<file path="config.mk">
export PLATFORM = ihp-sg13g2
export DESIGN_NAME = varredura_display
export DESIGN_NICKNAME = d
export VERILOG_FILES = /design/src/rtl/varredura_pkg.sv /design/src/rtl/varredura_display_prescaler_tick.sv /design/src/rtl/varredura_display.sv
export SDC_FILE = /design/constraint.sdc
export NUM_CORES = 1
export LEC_CHECK = 0
export BUFFER_PORTS_ARGS = -buffer_cell sg13g2_buf_2
export CAP_MARGIN = 30
export CORE_ASPECT_RATIO = 2
export CORE_MARGIN = 30
export CORE_UTILIZATION = 35
export DETAILED_ROUTE_END_ITERATION = 10
export PLACE_DENSITY = 0.55
export SLEW_MARGIN = 20
export SYNTH_ARGS = -nofsm -noshare
export SYNTH_HDL_FRONTEND = slang
export SYNTH_SLANG_ARGS = --single-unit
</file>
<file path="constraint.sdc">
create_clock -name clk -period 1.85 [get_ports clk]
set_input_delay 0.185 -clock clk [delete_from_list [all_inputs] [get_ports clk]]
set_output_delay 0.185 -clock clk [all_outputs]
set_load 0.05 [all_outputs]
</file>
<file path="src/rtl/varredura_pkg.sv">
// Shared types and constants for the multiplexed 4-digit display scanner.
// Holds the anode-off pattern, digit count, digit index type and blanking helper.
package varredura_pkg;

   localparam logic [3:0] AN_OFF = 4'b1111;
   localparam int         NDIG   = 4;

   typedef logic [1:0] dig_idx_t;

   // Bit i set when digit i is a leading zero (it and every higher digit are 0).
   function automatic logic [3:0] lz_mask(input logic [3:0][3:0] sh);
      logic [3:0] m;
      m[3] = (sh[3] == 4'd0);
      m[2] = m[3] && (sh[2] == 4'd0);
      m[1] = m[2] && (sh[1] == 4'd0);
      m[0] = 1'b0;
      return m;
   endfunction

endpackage

</file>
<file path="src/rtl/varredura_display_prescaler_tick.sv">
// Digit-period prescaler: counts 0..DIV-1 on enabled cycles and flags the
// last count so the scanner advances exactly once per DIV enabled cycles.
module prescaler_tick #(
   parameter int DIV = 50000
) (
   input  logic clk,
   input  logic rst,
   input  logic en,
   output logic adv
);

   localparam int CW = (DIV > 1) ? $clog2(DIV) : 1;
   localparam logic [CW-1:0] LAST = CW'(DIV - 1);

   logic [CW-1:0] cnt;

   assign adv = en && (cnt == LAST);

   always_ff @(posedge clk) begin
      if (rst) begin
         cnt <= '0;
      end else if (en) begin
         cnt <= adv ? '0 : cnt + CW'(1);
      end
   end

endmodule

</file>
<file path="src/rtl/varredura_display.sv">
// Four-digit multiplexed display scanner with per-frame digit capture,
// optional leading-zero blanking and registered, edge-aligned outputs.
module varredura_display
   import varredura_pkg::*;
#(
   parameter int DIV  = 50000,
   parameter int NDIG = 4
) (
   input  logic       clk,
   input  logic       rst,
   input  logic       en,
   input  logic       blank_lz,
   input  logic [3:0] dig0,
   input  logic [3:0] dig1,
   input  logic [3:0] dig2,
   input  logic [3:0] dig3,
   output logic       A,
   output logic       B,
   output logic       C,
   output logic       D,
   output logic [3:0] an,
   output logic [1:0] dig_sel,
   output logic       tick
);

   if (NDIG != varredura_pkg::NDIG) begin : g_ndig_check
      $error("varredura_display: NDIG must be 4");
   end
   if (DIV < 2 || DIV > (1 << 20)) begin : g_div_check
      $error("varredura_display: DIV out of range 2..2^20");
   end

   logic             adv;
   logic             load_pend;
   dig_idx_t         sel_q;
   dig_idx_t         next_sel;
   logic             frame_start;
   logic [3:0][3:0]  sh_q;
   logic [3:0][3:0]  sh_next;
   logic [3:0]       lz;
   logic [3:0]       an_next;

   prescaler_tick #(.DIV(DIV)) u_prescaler (
      .clk (clk),
      .rst (rst),
      .en  (en),
      .adv (adv)
   );

   // Outputs are computed from the post-edge digit and the post-edge shadows,
   // so a freshly captured dig0 is shown on the very edge it is latched.
   always_comb begin
      frame_start = en && ((adv && (sel_q == dig_idx_t'(3))) || load_pend);
      next_sel    = adv ? sel_q + dig_idx_t'(1) : sel_q;
      sh_next     = frame_start ? {dig3, dig2, dig1, dig0} : sh_q;
      lz          = lz_mask(sh_next);
      an_next     = ~(4'b0001 << next_sel);
      if (blank_lz && lz[next_sel]) begin
         an_next = AN_OFF;
      end
   end

   always_ff @(posedge clk) begin
      if (rst) begin
         sel_q        <= '0;
         sh_q         <= '0;
         {A, B, C, D} <= 4'd0;
         an           <= AN_OFF;
         tick         <= 1'b0;
         load_pend    <= 1'b1;
      end else begin
         tick      <= adv;
         load_pend <= load_pend && !en;
         if (en) begin
            sel_q        <= next_sel;
            sh_q         <= sh_next;
            {A, B, C, D} <= sh_next[next_sel];
            an           <= an_next;
         end else begin
            an <= AN_OFF;
         end
      end
   end

   assign dig_sel = sel_q;

endmodule

</file>
After elaboration in Yosys (flattened, before gate mapping)
Index checks and enable logic that the tools add are counted.

Bits in registers: 44. Input port bits: 20. Output and inout bits: 11. Logic and storage cells: 41.

$add $sub $neg: 2. Order comparisons: 1. Equality and inequality tests: 2. Shift-type cells: 1. Muxes and demuxes: 7. Bitwise gates (word level): 2. Reduce and logical (&&, ||, !) cells: 13.

Operator list (count): 2-to-1 mux 16 bit (2); adder 16 x 1 -> 16 bit, second input constant (1); equality test 16 bit, second input constant (1); logical NOT 4 bit (3); binary-select mux 4 bit (select 2 bit) (1); logical AND 1 bit (7); 2-to-1 mux 4 bit (1); inverter 4 bit (1); left shift 1 x 2 -> 4 bit, first input constant (1); less-than comparator 2 x 3 -> 1 bit, second input constant (1); OR reduction 3 bit (1); adder 2 x 1 -> 2 bit, second input constant (1); binary-select mux 1 bit (select 2 bit) (1); equality test 2 bit, second input constant (1); 2-to-1 mux 2 bit (1); logical NOT 1 bit (1); logical OR 1 bit (1); 2-to-1 mux 1 bit (1); inverter 1 bit (1).

Longest topological paths before layout
Gate-level depths: netlist (run 1).

Depth after elaboration: 13. Depth in mapped cells: 9.

Cells and area by module
From an unflattened synthesis (run 1), not the netlist that was laid out.

Cells, all modules: 242. Area total of the unflattened synthesis: 4274.7 µm².

By module, submodules not included: varredura_display (instances 1, cells an instance 157, area an instance 2772.4 µm², sequential area each 1371.7 µm²); prescaler_tick (instances 1, cells an instance 85, area an instance 1502.3 µm², sequential area each 783.8 µm²).

Worst setup path before layout (run 1)
No wires, ideal clock.

Path type: reg-to-reg. Start: reg sel_q[1], in the netlist dig_sel[1]. End: reg A. Library setup time: 0.119 ns. Arrival time: 1.454 ns. Required time: 1.731 ns. Path slack: 0.277 ns. Cell stages (with the launch flop): 10. Path buffers: 2. Clock period less this slack: 1.573 ns. Cell sequence: dfrbpq_1 -> buf_1 -> and3_1 -> nand3b_1 -> o21ai_1 -> buf_8 -> mux2_1 -> nand2_1 -> a22oi_1 -> a21o_1.

Longest elaborated chain between the ends: 7. Elaborated cells between the ends (all ways): 9. Those cells by class: add/sub: 1; eq/ne: 1; mux: 4; reduce/logical: 3.

Ends and longest elaborated chain: start: declaration (RTL line varredura_display.sv:35) `dig_idx_t sel_q;`; start signal: assignment (RTL line varredura_display.sv:75) `sel_q <= next_sel;`; equality test 2 bit (RTL line varredura_display.sv:53) `frame_start = en && ((adv && (sel_q == dig_idx_t'(3))) || load_pend);`; logical AND 1 bit (RTL line varredura_display.sv:53); logical OR 1 bit (RTL line varredura_display.sv:53); logical AND 1 bit (RTL line varredura_display.sv:53); 2-to-1 mux 16 bit (RTL line varredura_display.sv:55) `sh_next = frame_start ? {dig3, dig2, dig1, dig0} : sh_q;`; binary-select mux 4 bit (select 2 bit) (*) (RTL line varredura_display.sv:77) `{A, B, C, D} <= sh_next[next_sel];`; 2-to-1 mux 4 bit (implied by the code) (*) (RTL line varredura_display.sv:77); end signal: assignment (RTL line varredura_display.sv:77); end: declaration (RTL line varredura_display.sv:17) `output logic A,`.

Mark *: on every way between the ends. The rest lies on a longest branch, timed or not. The select of a mux whose other input is x is not followed. A chain may end at the register's enable or synchronous reset.

Final worst setup path (run 1)
Start: reg u_prescaler.cnt[0]. End: reg B.

Longest elaborated chain between the ends: 8. Elaborated cells between the ends (all ways): 9. Those cells by class: eq/ne: 1; mux: 4; reduce/logical: 4.

Ends and longest elaborated chain: start: declaration (RTL line varredura_display_prescaler_tick.sv:15) `logic [CW-1:0] cnt;`; start signal: assignment (RTL line varredura_display_prescaler_tick.sv:23) `cnt <= adv ? '0 : cnt + CW'(1);`; equality test 16 bit (*) (RTL line varredura_display_prescaler_tick.sv:17) `assign adv = en && (cnt == LAST);`; logical AND 1 bit (*) (RTL line varredura_display_prescaler_tick.sv:17); logical AND 1 bit (RTL line varredura_display.sv:53); logical OR 1 bit (RTL line varredura_display.sv:53); logical AND 1 bit (RTL line varredura_display.sv:53); 2-to-1 mux 16 bit (RTL line varredura_display.sv:55); binary-select mux 4 bit (select 2 bit) (*) (RTL line varredura_display.sv:77); 2-to-1 mux 4 bit (implied by the code) (*) (RTL line varredura_display.sv:77); end signal: assignment (RTL line varredura_display.sv:77); end: declaration (RTL line varredura_display.sv:18) `output logic B,`.

Marks and branches as above.

==> results by group, run 1 <==
Placed design
  • Port Buffer Count: 30
  • DP HPWL: 7.370 mm
  • DP Worst Slack: roughly 0.12 ns
  • GP Congestion: 0.5181

Floorplanning
  • CORE AREA: around 12000 sq um
  • Die Y: roughly 220 microns
  • Row Count: 41
  • Tap Cells: 0
  • I/O Pins: 31
  • Chip width: between 100 and 150 microns
  • Starting Density: 0.3583
  • Full die area: around 30000 sq um

Timing
  • Max-fanout violation count: 0
  • Worst setup margin: roughly 0.13 ns
  • Hold Violations, Final: 0
  • Final setup fails: 0
  • RSZ-0062 raised after global routing: false
  • Fmax: 581.3 MHz
  • Hold_ws: 0.1971 ns
  • Min cycle time layout: about 1.7 ns
  • Slew headroom: 0.8536
  • Slew at the pin with the worst max-slew slack: ~0.37 ns
  • Fin Clk Skew: 0.003228 ns
  • Slew Limit Fails: 0
  • Post-Route Setup TNS: 0 ns
  • Tcrit/Tclk final: 0.9299

Setup path
  • Slowest CP cell: o21ai_1
  • Setup crit end kind: flip-flop
  • Startpoint types: flip-flop
  • Worst-path fanout max: 7
  • Worst setup path class: flip-flop to flip-flop
  • CP cell instances: and4_2 > nand4_1 > buf_1 > o21ai_1 > buf_8 > mux4_1 > a22oi_1 > a21oi_1
  • CP arrival: ~1.8 ns
  • Slowest stage delay, CP: between 0.3 and 0.4 ns
  • Critical Path RT: 1.90 ns

Power
  • Pleak: 450.4 nW
  • Clock power share: 0.287
  • Flop pwr share: 0.634
  • Power Density: 401.0 nW/um^2
  • Switching pwr: ~0.00035 W
  • Net Sw Frac: 0.1652
  • Worst vdd ir: roughly 3800 uV
  • Internal: about 0.0018 W
  • Overall Power: ~0.0021 W
  • Comb power frac: 0.079

Outcome
  • Outcome: finished, final reports clean

Global routing
  • GRT Overall Usage: 0.04225
  • Total gr overflow: 0
  • Vias in the first global route: 1977
  • Largest net degree at the start of global routing: 9
  • Global-route wire length before repair: around 14 mm
  • Initial antenna violation count: 0

Final layout
  • Net total in the final layout: 360
  • Antenna Cells: 0
  • Fillers: ~780
  • P&R area growth vs syn: 19.72%
  • Share of layout cells above drive strength 1: 0.1257
  • Final design utilization: 0.4289

Clocking
  • TritonCTS clock tree: built
  • Clk sinks: 44
  • Reg clk slew, reported paths: around 0.03 ns
  • Post-CTS sizing: 0
  • Later-pin clock latency in the skew report: around 0.18 ns
  • Hold-fix buffers, CTS: 0
  • TritonCTS Buffers: 9
  • Total setup buffers inserted after CTS: 0
  • Root buf cell: buf_8
  • H-tree levels: 3
  • Longest Clk Path Bufs: 2

Synth
  • Register area share after synthesis: 0.4932
  • FF+latch count, synth: 44
  • Cell variety after synth: 29
  • Avg Cell Area, Syn: between 15 and 20 sq um
  • Post-synthesis cell count: 248
  • Yosys warnings: 1
  • Mapped Area: 4371 sq um

Run
  • Max-cap violations: 0

Route
  • Via count: around 2000
  • Via count normalized by instance count: between 5 and 6
  • Post-route ant nets: 0
  • Drt pass-1 iters: 4
  • Wire length per cell: around 26 microns
  • DRC Markers: 0
  • Iteration-0 DRC Markers: 95
  • Total Wirelength: ~8.9 mm

Hold path
  • Hold Crit Class: primary input to flip-flop
through the flow:
step,instance area (sq um),std cells
global placement,4999,329
finish,5233,342
CTS,5233,342
floorplan,4683,291
detailed placement,4999,329
global route,5233,342
state kept, by name, summed over array words and instances, names as in the netlist:
name and count:
tick 1, A 1, load_pend 1, sh_q 16
B 1, an 4, dig_sel 2, D 1
u_prescaler.cnt 16, C 1
cell usage in the layout (no fill, tap or decap):
cell / n
nand4_1: 6
nand2_1: 34
buf_8: 10
nand3b_1: 2
buf_2: 31
a21o_1: 2
nor2_1: 15
nor2b_1: 2
buf_1: 21
and4_1: 1
nand3_1: 5
inv_1: 9
a22oi_1: 4
or2_1: 1
mux4_1: 4
dfrbpq_1: 44
and2_1: 10
nor2_2: 1
nor3_1: 12
xnor2_1: 7
nor4_1: 7
and4_2: 1
mux2_1: 17
a221oi_1: 4
tiehi: 44
xor2_1: 11
o21ai_1: 12
nand2b_1: 5
and3_1: 5
a21oi_1: 15
per-layer routing:
layer	up-vias	GRT usage	wire, microns
Metal5	-	0	0
Metal4	0	0	222
Metal3	25	0.05407	3156
Metal2	866	0.1228	5552
Metal1	1055	-	-
cells in the mapped netlist (all sizes together):
cell,n,area (sq um)
a21o,2,25.40
a21oi,15,136.1
a221oi,4,58.06
a22oi,4,43.39
and2,10,90.72
and3,5,63.50
and4,2,30.84
buf,15,141.5
dfrbpq,44,2156
inv,5,27.22
mux2,17,308.4
mux4,4,152.4
nand2,34,246.8
nand2b,5,45.36
nand3,5,45.36
nand3b,2,25.40
nand4,6,65.32
nor2,16,119.8
nor2b,2,18.14
nor3,12,108.9
nor4,7,76.20
o21ai,12,108.9
or2,1,9.072
tiehi,1,7.258
xnor2,7,101.6
xor2,11,159.7
power by group through the flow:
stage	registers, W	logic [W]	clock network [W]
final	0.00133	0.000165	0.000603
after global routing	0.00133	0.000185	0.000655
after CTS	0.00133	0.000166	0.000624
after detailed placement	0.00134	0.000166	0
after global placement	0.00134	0.000166	0
after floorplan	0.00134	0.000103	0
cells by family (layout without fill, tap and decap cells):
kind of cell    after synthesis  after routing  share of synthesized area
simple gates                107            107                     0.2163
flops                        44             44                     0.4932
compound gates               37             37                    0.08507
mux                          21             21                     0.1054
buf+inv                      20             71                    0.03861
xor+xnor                     18             18                    0.05978
other cells                   1             44                   0.001660
final cells by class:
type                            instances  area [sq um]  area share
Sequential cell                        44          2156      0.4119
Multi-Input combinational cell        183          2039      0.3897
Timing Repair Buffer                   53         457.2     0.08738
Tie cell                               44         319.3     0.06103
Clock buffer                            9         212.3     0.04057
Inverter                                5         27.22    0.005201
Clock inverter                          4         21.77    0.004161
path summary, 6_finish.rpt:
kind | startpoint | endpoint | slack, ns | cells after the start
setup reg to reg | u_prescaler.cnt[0] | B | 0.13 | 8
setup / recovery | u_prescaler.cnt[0] | B | 0.13 | 8
hold / removal | rst | sh_q[6] | 0.20 | 2
hold reg to reg | sh_q[2] | sh_q[2] | 0.30 | 2
worst max-delay path: cells and delay by family, from the launching register on:
kind | cells | cell delay [ns]
compound gates | 3 | 0.50
mux | 1 | 0.23
simple gates | 2 | 0.34
buf+inv | 2 | 0.32
flops | 1 | 0.20
Power figures use the tool's default switching activity.
==> run 2: changes to the inputs <==
--- a/config.mk
+++ b/config.mk
@@ -12,6 +12,7 @@
 export CORE_UTILIZATION = 35
 export DETAILED_ROUTE_END_ITERATION = 10
 export PLACE_DENSITY = 0.55
+export RECOVER_POWER = 25
 export SLEW_MARGIN = 20
 export SYNTH_ARGS = -nofsm -noshare
 export SYNTH_HDL_FRONTEND = slang
==> constraint.sdc (replaced) <==
create_clock -name clk -period 1.85 [get_ports clk]
set_input_delay 0.2775 -clock clk [delete_from_list [all_inputs] [get_ports clk]]
set_output_delay 0.2775 -clock clk [all_outputs]
set_load 0.05 [all_outputs]
==> results by group, run 2 (synthesized netlist as in run 1, its figures left out) <==
Power
  • Power Density: 404.4 nW/um^2 (+0.84%)
  • Pleak: 452.3 nW (+0.43%)
  • Worst vdd ir: 3474 uV (-8.2%)

Run
  • Max-cap violations: 0 (unchanged)

Timing
  • Slew at the pin with the worst max-slew slack: 0.2651 ns (-0.1019 ns)
  • Min cycle time layout: 1.607 ns (-0.1130 ns)
  • Tcrit/Tclk final: 0.8688 (-0.06108)
  • Fin Clk Skew: 0.003972 ns (+0.0007439 ns)
  • Slew Limit Fails: 0 (unchanged)
  • Hold Violations, Final: 0 (unchanged)
  • Fmax: 622.2 MHz (+7.0%)
  • Slew headroom: 0.8943 (+0.04066)
  • RSZ-0062 raised after global routing: false
  • Max-fanout violation count: 0 (unchanged)
  • Post-Route Setup TNS: 0 ns (unchanged)
  • Final setup fails: 0 (unchanged)

Setup path
  • R2R Path End: A
  • Critical Path End: A
  • R2R Path Start: u_prescaler.cnt[0]
  • Setup crit end kind: flip-flop
  • FF-to-FF setup slack: 0.24 ns (+0.11 ns)
  • Worst setup path class: flip-flop to flip-flop
  • Critical Path RT: 1.91 ns (about the same)
  • Worst Setup SP: u_prescaler.cnt[0]
  • R2R depth: 10 (+2)
  • Startpoint types: flip-flop
  • CP arrival: 1.67 ns (-0.10 ns)
  • Worst-path fanout max: 7 (unchanged)

Route
  • Via count normalized by instance count: 6.006 (+5.5%)
  • Iteration-0 DRC Markers: 99 (+4.2%)
  • Total Wirelength: 9.222 mm (+3.3%)
  • Post-route ant nets: 0 (unchanged)
  • Via count: 2060 (+5.9%)
  • Wire length per cell: 26.89 microns (+3.0%)
  • Drt pass-1 iters: 4 (unchanged)
  • DRC Markers: 0 (unchanged)

Floorplanning
  • Row Count: 41 (unchanged)
  • I/O Pins: 31 (unchanged)
  • Tap Cells: 0 (unchanged)
  • Full die area: 30310 sq um (unchanged)
  • Die Y: 218.0 microns (unchanged)
  • Starting Density: 0.3583 (unchanged)
  • Chip width: 139.0 microns (unchanged)
  • CORE AREA: 12200 sq um (unchanged)

Placed design
  • Port Buffer Count: 30 (unchanged)
  • DP HPWL: 7.498 mm (+1.7%)
  • Post-DP Area: 4981 sq um (-0.36%)
  • DP Cell Count: 328 (-0.30%)
  • GP Congestion: 0.5079 (-2.0%)

Global routing
  • Global-route wire length before repair: 14.13 mm (+2.8%)
  • Metal4 Use GR: 0.002978 (+0.002978)
  • GRT Overall Usage: 0.04339 (+0.001144)
  • Vias in the first global route: 2052 (+3.8%)
  • Global Route Metal3 Usage: 0.05731 (+0.003242)
  • Top Usage Layer GRT: Metal2
  • Initial antenna violation count: 0 (unchanged)
  • Largest net degree at the start of global routing: 9 (unchanged)
  • Total gr overflow: 0 (unchanged)
  • Metal2 usage: 0.1209 (-0.001935)

Clocking
  • Longest Clk Path Bufs: 2 (unchanged)
  • Later-pin clock latency in the skew report: 0.18 ns (about the same)
  • Root buf cell: buf_8
  • Reg clk slew, reported paths: 0.03 ns (about the same)
  • Clk sinks: 44 (unchanged)
  • Post-CTS sizing: 0 (unchanged)
  • H-tree levels: 3 (unchanged)
  • TritonCTS Buffers: 9 (unchanged)
  • Hold-fix buffers, CTS: 0 (unchanged)
  • TritonCTS clock tree: built
  • Total setup buffers inserted after CTS: 0 (unchanged)

Final layout
  • Top Registers: sh_q: 16 flops, u_prescaler.cnt: 16 flops, an: 4 flops
  • Antenna Cells: 0 (unchanged)
  • Most frequent cells in the layout: dfrbpq_1 (44), tiehi (44), nand2_1 (34), buf_1 (29), buf_2 (24)
  • Finished Cell Area: 5218 sq um (-0.28%)
  • Final design utilization: 0.4277 (-0.001189)
  • Fillers: 778 (-0.13%)
  • P&R area growth vs syn: 19.39%
  • Share of layout cells above drive strength 1: 0.1050 (-0.02077)
  • Net total in the final layout: 361 (+0.28%)
  • Post-route insts no fill: 343 (+0.29%)

Outcome
  • Outcome: finished, final reports clean

Hold path
  • Hold Crit Class: primary input to flip-flop
## run 2: changes by cell type in the layout (fill, tap and decap cells not counted), sizes merged
cell / change
buf: +1
## run 2: worst min-delay path by stage
stage                     startpoint  cells past startpoint  endpoint  slack, ns
after floorplan              sh_q[1]                      2   sh_q[1]       0.27
after global placement       sh_q[2]                      2   sh_q[2]       0.29
after detailed placement     sh_q[2]                      2   sh_q[2]       0.29
after CTS                    dig0[0]                      3   sh_q[0]       0.28
after global routing         dig0[3]                      3   sh_q[3]       0.29
final                        dig0[0]                      3   sh_q[0]       0.30
## run 2: report_power, final
part	total (W)	internal [W]	switching, W
clock network	0.000617	0.000364	0.000253
registers	0.00133	0.00131	0.0000168
logic	0.000164	0.0000715	0.0000922
## run 2: area by class of cell
type	count	area [sq um]	area share
flip-flops and latches	44	2156	0.4131
multi-input cells	183	2039	0.3908
repair buffers	54	442.7	0.08484
tie cells	44	319.3	0.06120
clock buffers	9	212.3	0.04068
inverters	5	27.22	0.005216
clock inverters	4	21.77	0.004172
## run 2: metrics by stage
step	setup slack [ns]	hold WS, ns	total power [W]
6_report	0.2428	0.2954	0.002110
5_1_grt	0.1391	0.2860	0.002179
4_1_cts	0.1090	0.2805	0.002129
3_5_place_dp	0.01792	0.2948	0.001506
3_3_place_gp	0.03715	0.2917	0.001505
2_1_floorplan	0.2769	0.2726	0.001448
## run 2: critical path: stages (launching register included)
cell,delay (ns)
dfrbpq_1,0.21
and4_2,0.22
nand4_1,0.11
buf_4,0.11
o21ai_1,0.11
buf_2,0.14
buf_2,0.15
mux2_1,0.19
nand2_1,0.06
a22oi_1,0.07
a21o_1,0.13
## run 2: per-layer routing
| metal | up-vias | routed length (microns) | share of wire |
|---|---|---|---|
| Metal5 | - | 0 | 0 |
| Metal4 | 0 | 330 | 0.036 |
| Metal3 | 47 | 3479 | 0.38 |
| Metal2 | 959 | 5412 | 0.59 |
| Metal1 | 1054 | - | - |
==> run 3: changes to the inputs <==
--- a/config.mk
+++ b/config.mk
@@ -16,4 +16,5 @@
 export SLEW_MARGIN = 20
 export SYNTH_ARGS = -nofsm -noshare
 export SYNTH_HDL_FRONTEND = slang
+export SYNTH_HIERARCHICAL = 1
 export SYNTH_SLANG_ARGS = --single-unit
==> results by group, run 3 <==
Outcome
  • Outcome: finished, final reports clean

Route
  • Iteration-0 DRC Markers: 134 (+35%)
  • Total Wirelength: 8.791 mm (-4.7%)
  • Drt pass-1 iters: 4 (unchanged)
  • Metal4 wire length: 764 microns (+130%)
  • Via count normalized by instance count: 5.950 (-0.93%)
  • Wire length per cell: 26.01 microns (-3.3%)
  • DRC Markers: 0 (unchanged)
  • Wire length on Metal2: 4.760 mm (-12%)
  • Post-route ant nets: 0 (unchanged)
  • Via count: 2011 (-2.4%)
  • DR WL Metal3: 3.266 mm (-6.1%)

Final layout
  • Antenna Cells: 0 (unchanged)
  • P&R area growth vs syn: 19.44% (about the same)
  • Most frequent cells in the layout: dfrbpq_1 (44), tiehi (44), buf_1 (30), buf_2 (21), nand2_1 (19)
  • Final design utilization: 0.4237 (-0.004054)
  • Share of layout cells above drive strength 1: 0.09467 (-0.01028)
  • Net total in the final layout: 356 (-1.4%)
  • Top Registers: sh_q: 16 flops, u_prescaler/cnt: 16 flops, an: 4 flops
  • Post-route insts no fill: 338 (-1.5%)

Synth
  • Mapped Area: 4275 sq um (-2.2%)
  • Post-synthesis cell count: 242 (-2.4%)
  • Register area share after synthesis: 0.5042 (+0.01108)
  • Post-synthesis xor/xnor area fraction: 0.06112 (+0.001343)
  • Largest family of logic cells by synthesized area: simple AND/OR/NAND/NOR gates
  • Avg Cell Area, Syn: 17.66 sq um (+0.22%)
  • Post-synthesis simple-gate area fraction: 0.2228 (+0.006556)
  • FF+latch count, synth: 44 (unchanged)
  • Synth top area share: 0.5042 (+0.01108)
  • Ranking of synthesized cells by area: dfrbpq_1 (50%), mux2_1 (3.8%), o21ai_1 (3.6%)
  • Ys flop type: dfrbpq_1
  • Post-synthesis mux area share: 0.06494 (-0.04050)
  • Yosys warnings: 4 (+3)
  • Compound-Gate Fraction of Synth Area: 0.1027 (+0.01765)
  • Post-synth top cells: dfrbpq_1 (44), nand2_1 (19), nor2_1 (18), o21ai_1 (17), a21oi_1 (15)
  • Most common cell in the synthesized netlist: dfrbpq_1
  • Area leader, netlist: dfrbpq_1
  • Cell variety after synth: 29 (unchanged)

Placed design
  • GP Congestion: 0.5105 (+0.51%)
  • DP Cell Count: 323 (-1.5%)
  • DP HPWL: 7.257 mm (-3.2%)
  • Port Buffer Count: 30 (unchanged)

Global routing
  • Total gr overflow: 0 (unchanged)
  • Global-route wire length before repair: 13.23 mm (-6.4%)
  • Initial antenna violation count: 0 (unchanged)
  • GRT Overall Usage: 0.04144 (-0.001953)
  • Vias in the first global route: 1911 (-6.9%)
  • Largest net degree at the start of global routing: 9 (unchanged)

Hold path
  • Hold Crit Class: primary input to flip-flop

Floorplanning
  • Row Count: 41 (unchanged)
  • I/O Pins: 31 (unchanged)
  • CORE AREA: 12050 sq um (-1.2%)
  • Chip width: 138.1 microns (-0.63%)
  • Die Y: 216.3 microns (-0.80%)
  • Tap Cells: 0 (unchanged)
  • Full die area: 29880 sq um (-1.4%)
  • Starting Density: 0.3547 (-0.003557)

Timing
  • Slew at the pin with the worst max-slew slack: 0.3488 ns (+0.08366 ns)
  • Hold Violations, Final: 0 (unchanged)
  • Tcrit/Tclk final: 0.9453 (+0.07654)
  • Fin Clk Skew: 0.002480 ns (-0.001492 ns)
  • Final setup fails: 0 (unchanged)
  • Slew headroom: 0.8609 (-0.03337)
  • Max-fanout violation count: 0 (unchanged)
  • Hold_ws: 0.2985 ns (+0.003076 ns)
  • Min cycle time layout: 1.749 ns (+0.1416 ns)
  • Slew Limit Fails: 0 (unchanged)
  • Fmax: 571.8 MHz (-8.1%)

Clocking
  • TritonCTS Buffers: 9 (unchanged)
  • Later-pin clock latency in the skew report: 0.18 ns (about the same)
  • Clk sinks: 44 (unchanged)
  • Reg clk slew, reported paths: 0.03 ns (about the same)
  • Hold-fix buffers, CTS: 0 (unchanged)
  • Root buf cell: buf_8
  • Longest Clk Path Bufs: 2 (unchanged)
  • H-tree levels: 3 (unchanged)
  • TritonCTS clock tree: built

Run
  • Max-cap violations: 0 (unchanged)

Setup path
  • Startpoint types: flip-flop
  • Setup crit end kind: flip-flop
  • FF-to-FF setup slack: 0.10 ns (-0.14 ns)
  • Worst-path fanout max: 8 (+1)
  • Worst setup path class: flip-flop to flip-flop
  • Critical Path RT: 1.91 ns (about the same)
  • CP arrival: 1.81 ns (+0.14 ns)

Power
  • Pleak: 451.9 nW (about the same)
  • Power Density: 406.6 nW/um^2 (+0.53%)
  • Worst vdd ir: 3381 uV (-2.7%)
## run 3: cell count changes in the layout (fill, tap and decap cells not counted), moves of 4 or more
cell / previous run / this run
a21o_1: 2 / 6
a22oi_1: 4 / 0
and3_1: 5 / 0
mux2_1: 17 / 9
nand2_1: 34 / 19
nand3_1: 5 / 11
nor3_1: 12 / 7
nor4_1: 7 / 14
o21ai_1: 12 / 17
## run 3: path summary, 6_finish.rpt
path,startpoint,to,cells after the start
worst max-delay path,u_prescaler/cnt[7],D,9
worst min-delay path,dig1[1],sh_q[5],3
worst max register to register,u_prescaler/cnt[7],D,9
worst min register to register,sh_q[0],sh_q[0],2
## run 3: final cells by class
class / count / area, sq um
Tie cell: 44 / 319.3
Multi-Input combinational cell: 177 / 1931
Clock buffer: 9 / 212.3
Fill cell: 758 / 6946
Timing Repair Buffer: 52 / 422.8
Sequential cell: 44 / 2156
Inverter: 8 / 43.55
Clock inverter: 4 / 21.77
## run 3: cell families after synthesis
group,Yosys count
flip-flops,44
AND/OR/NAND/NOR,104
other,2
multiplexers,12
AO/OA/AOI/OAI,43
buffers and inverters,19
XOR/XNOR,18
## run 3: through the flow
step	power (W)	setup TNS, ns	cell area (sq um)	setup WS (ns)
finish	0.002076	0	5106	0.1012
global route	0.002144	-0.0001061	5106	-0.0001061
CTS	0.002096	0	5108	0.05222
detailed placement	0.001479	0	4873	0.06588
global placement	0.001478	0	4873	0.06737
floorplan	0.001425	0	4580	0.1275
## run 3: report_power, final
part	total, W	switching, W	internal, W
combinational	0.000136	0.0000806	0.0000555
clock	0.000612	0.000248	0.000363
sequential	0.00133	0.0000149	0.00131
total	0.00208	0.000343	0.00173
## run 3: repair_timing
action                                  in CTS  in global routing
resized for setup                            0                  2
setup buffers                                0                  2
endpoints found under the setup margin       0                  1
endpoints found under the hold margin        0                  0
## run 3: layer usage
layer   vias to the layer above  global-route usage  share of wire
Metal1                     1055                   -              -
Metal2                      880              0.1174           0.54
Metal3                       76             0.05546           0.37
Metal4                        0                   0          0.087
Metal5                        -                   0              0
## run 3: critical path, stage by stage (launching register included)
cell and delay (ns):
dfrbpq_1 0.22, nor4_1 0.18, nand2b_1 0.10, nor4_1 0.20, and4_1 0.23, buf_2 0.14, o21ai_1 0.12, a21o_1 0.13
a221oi_1 0.19, a21o_1 0.12
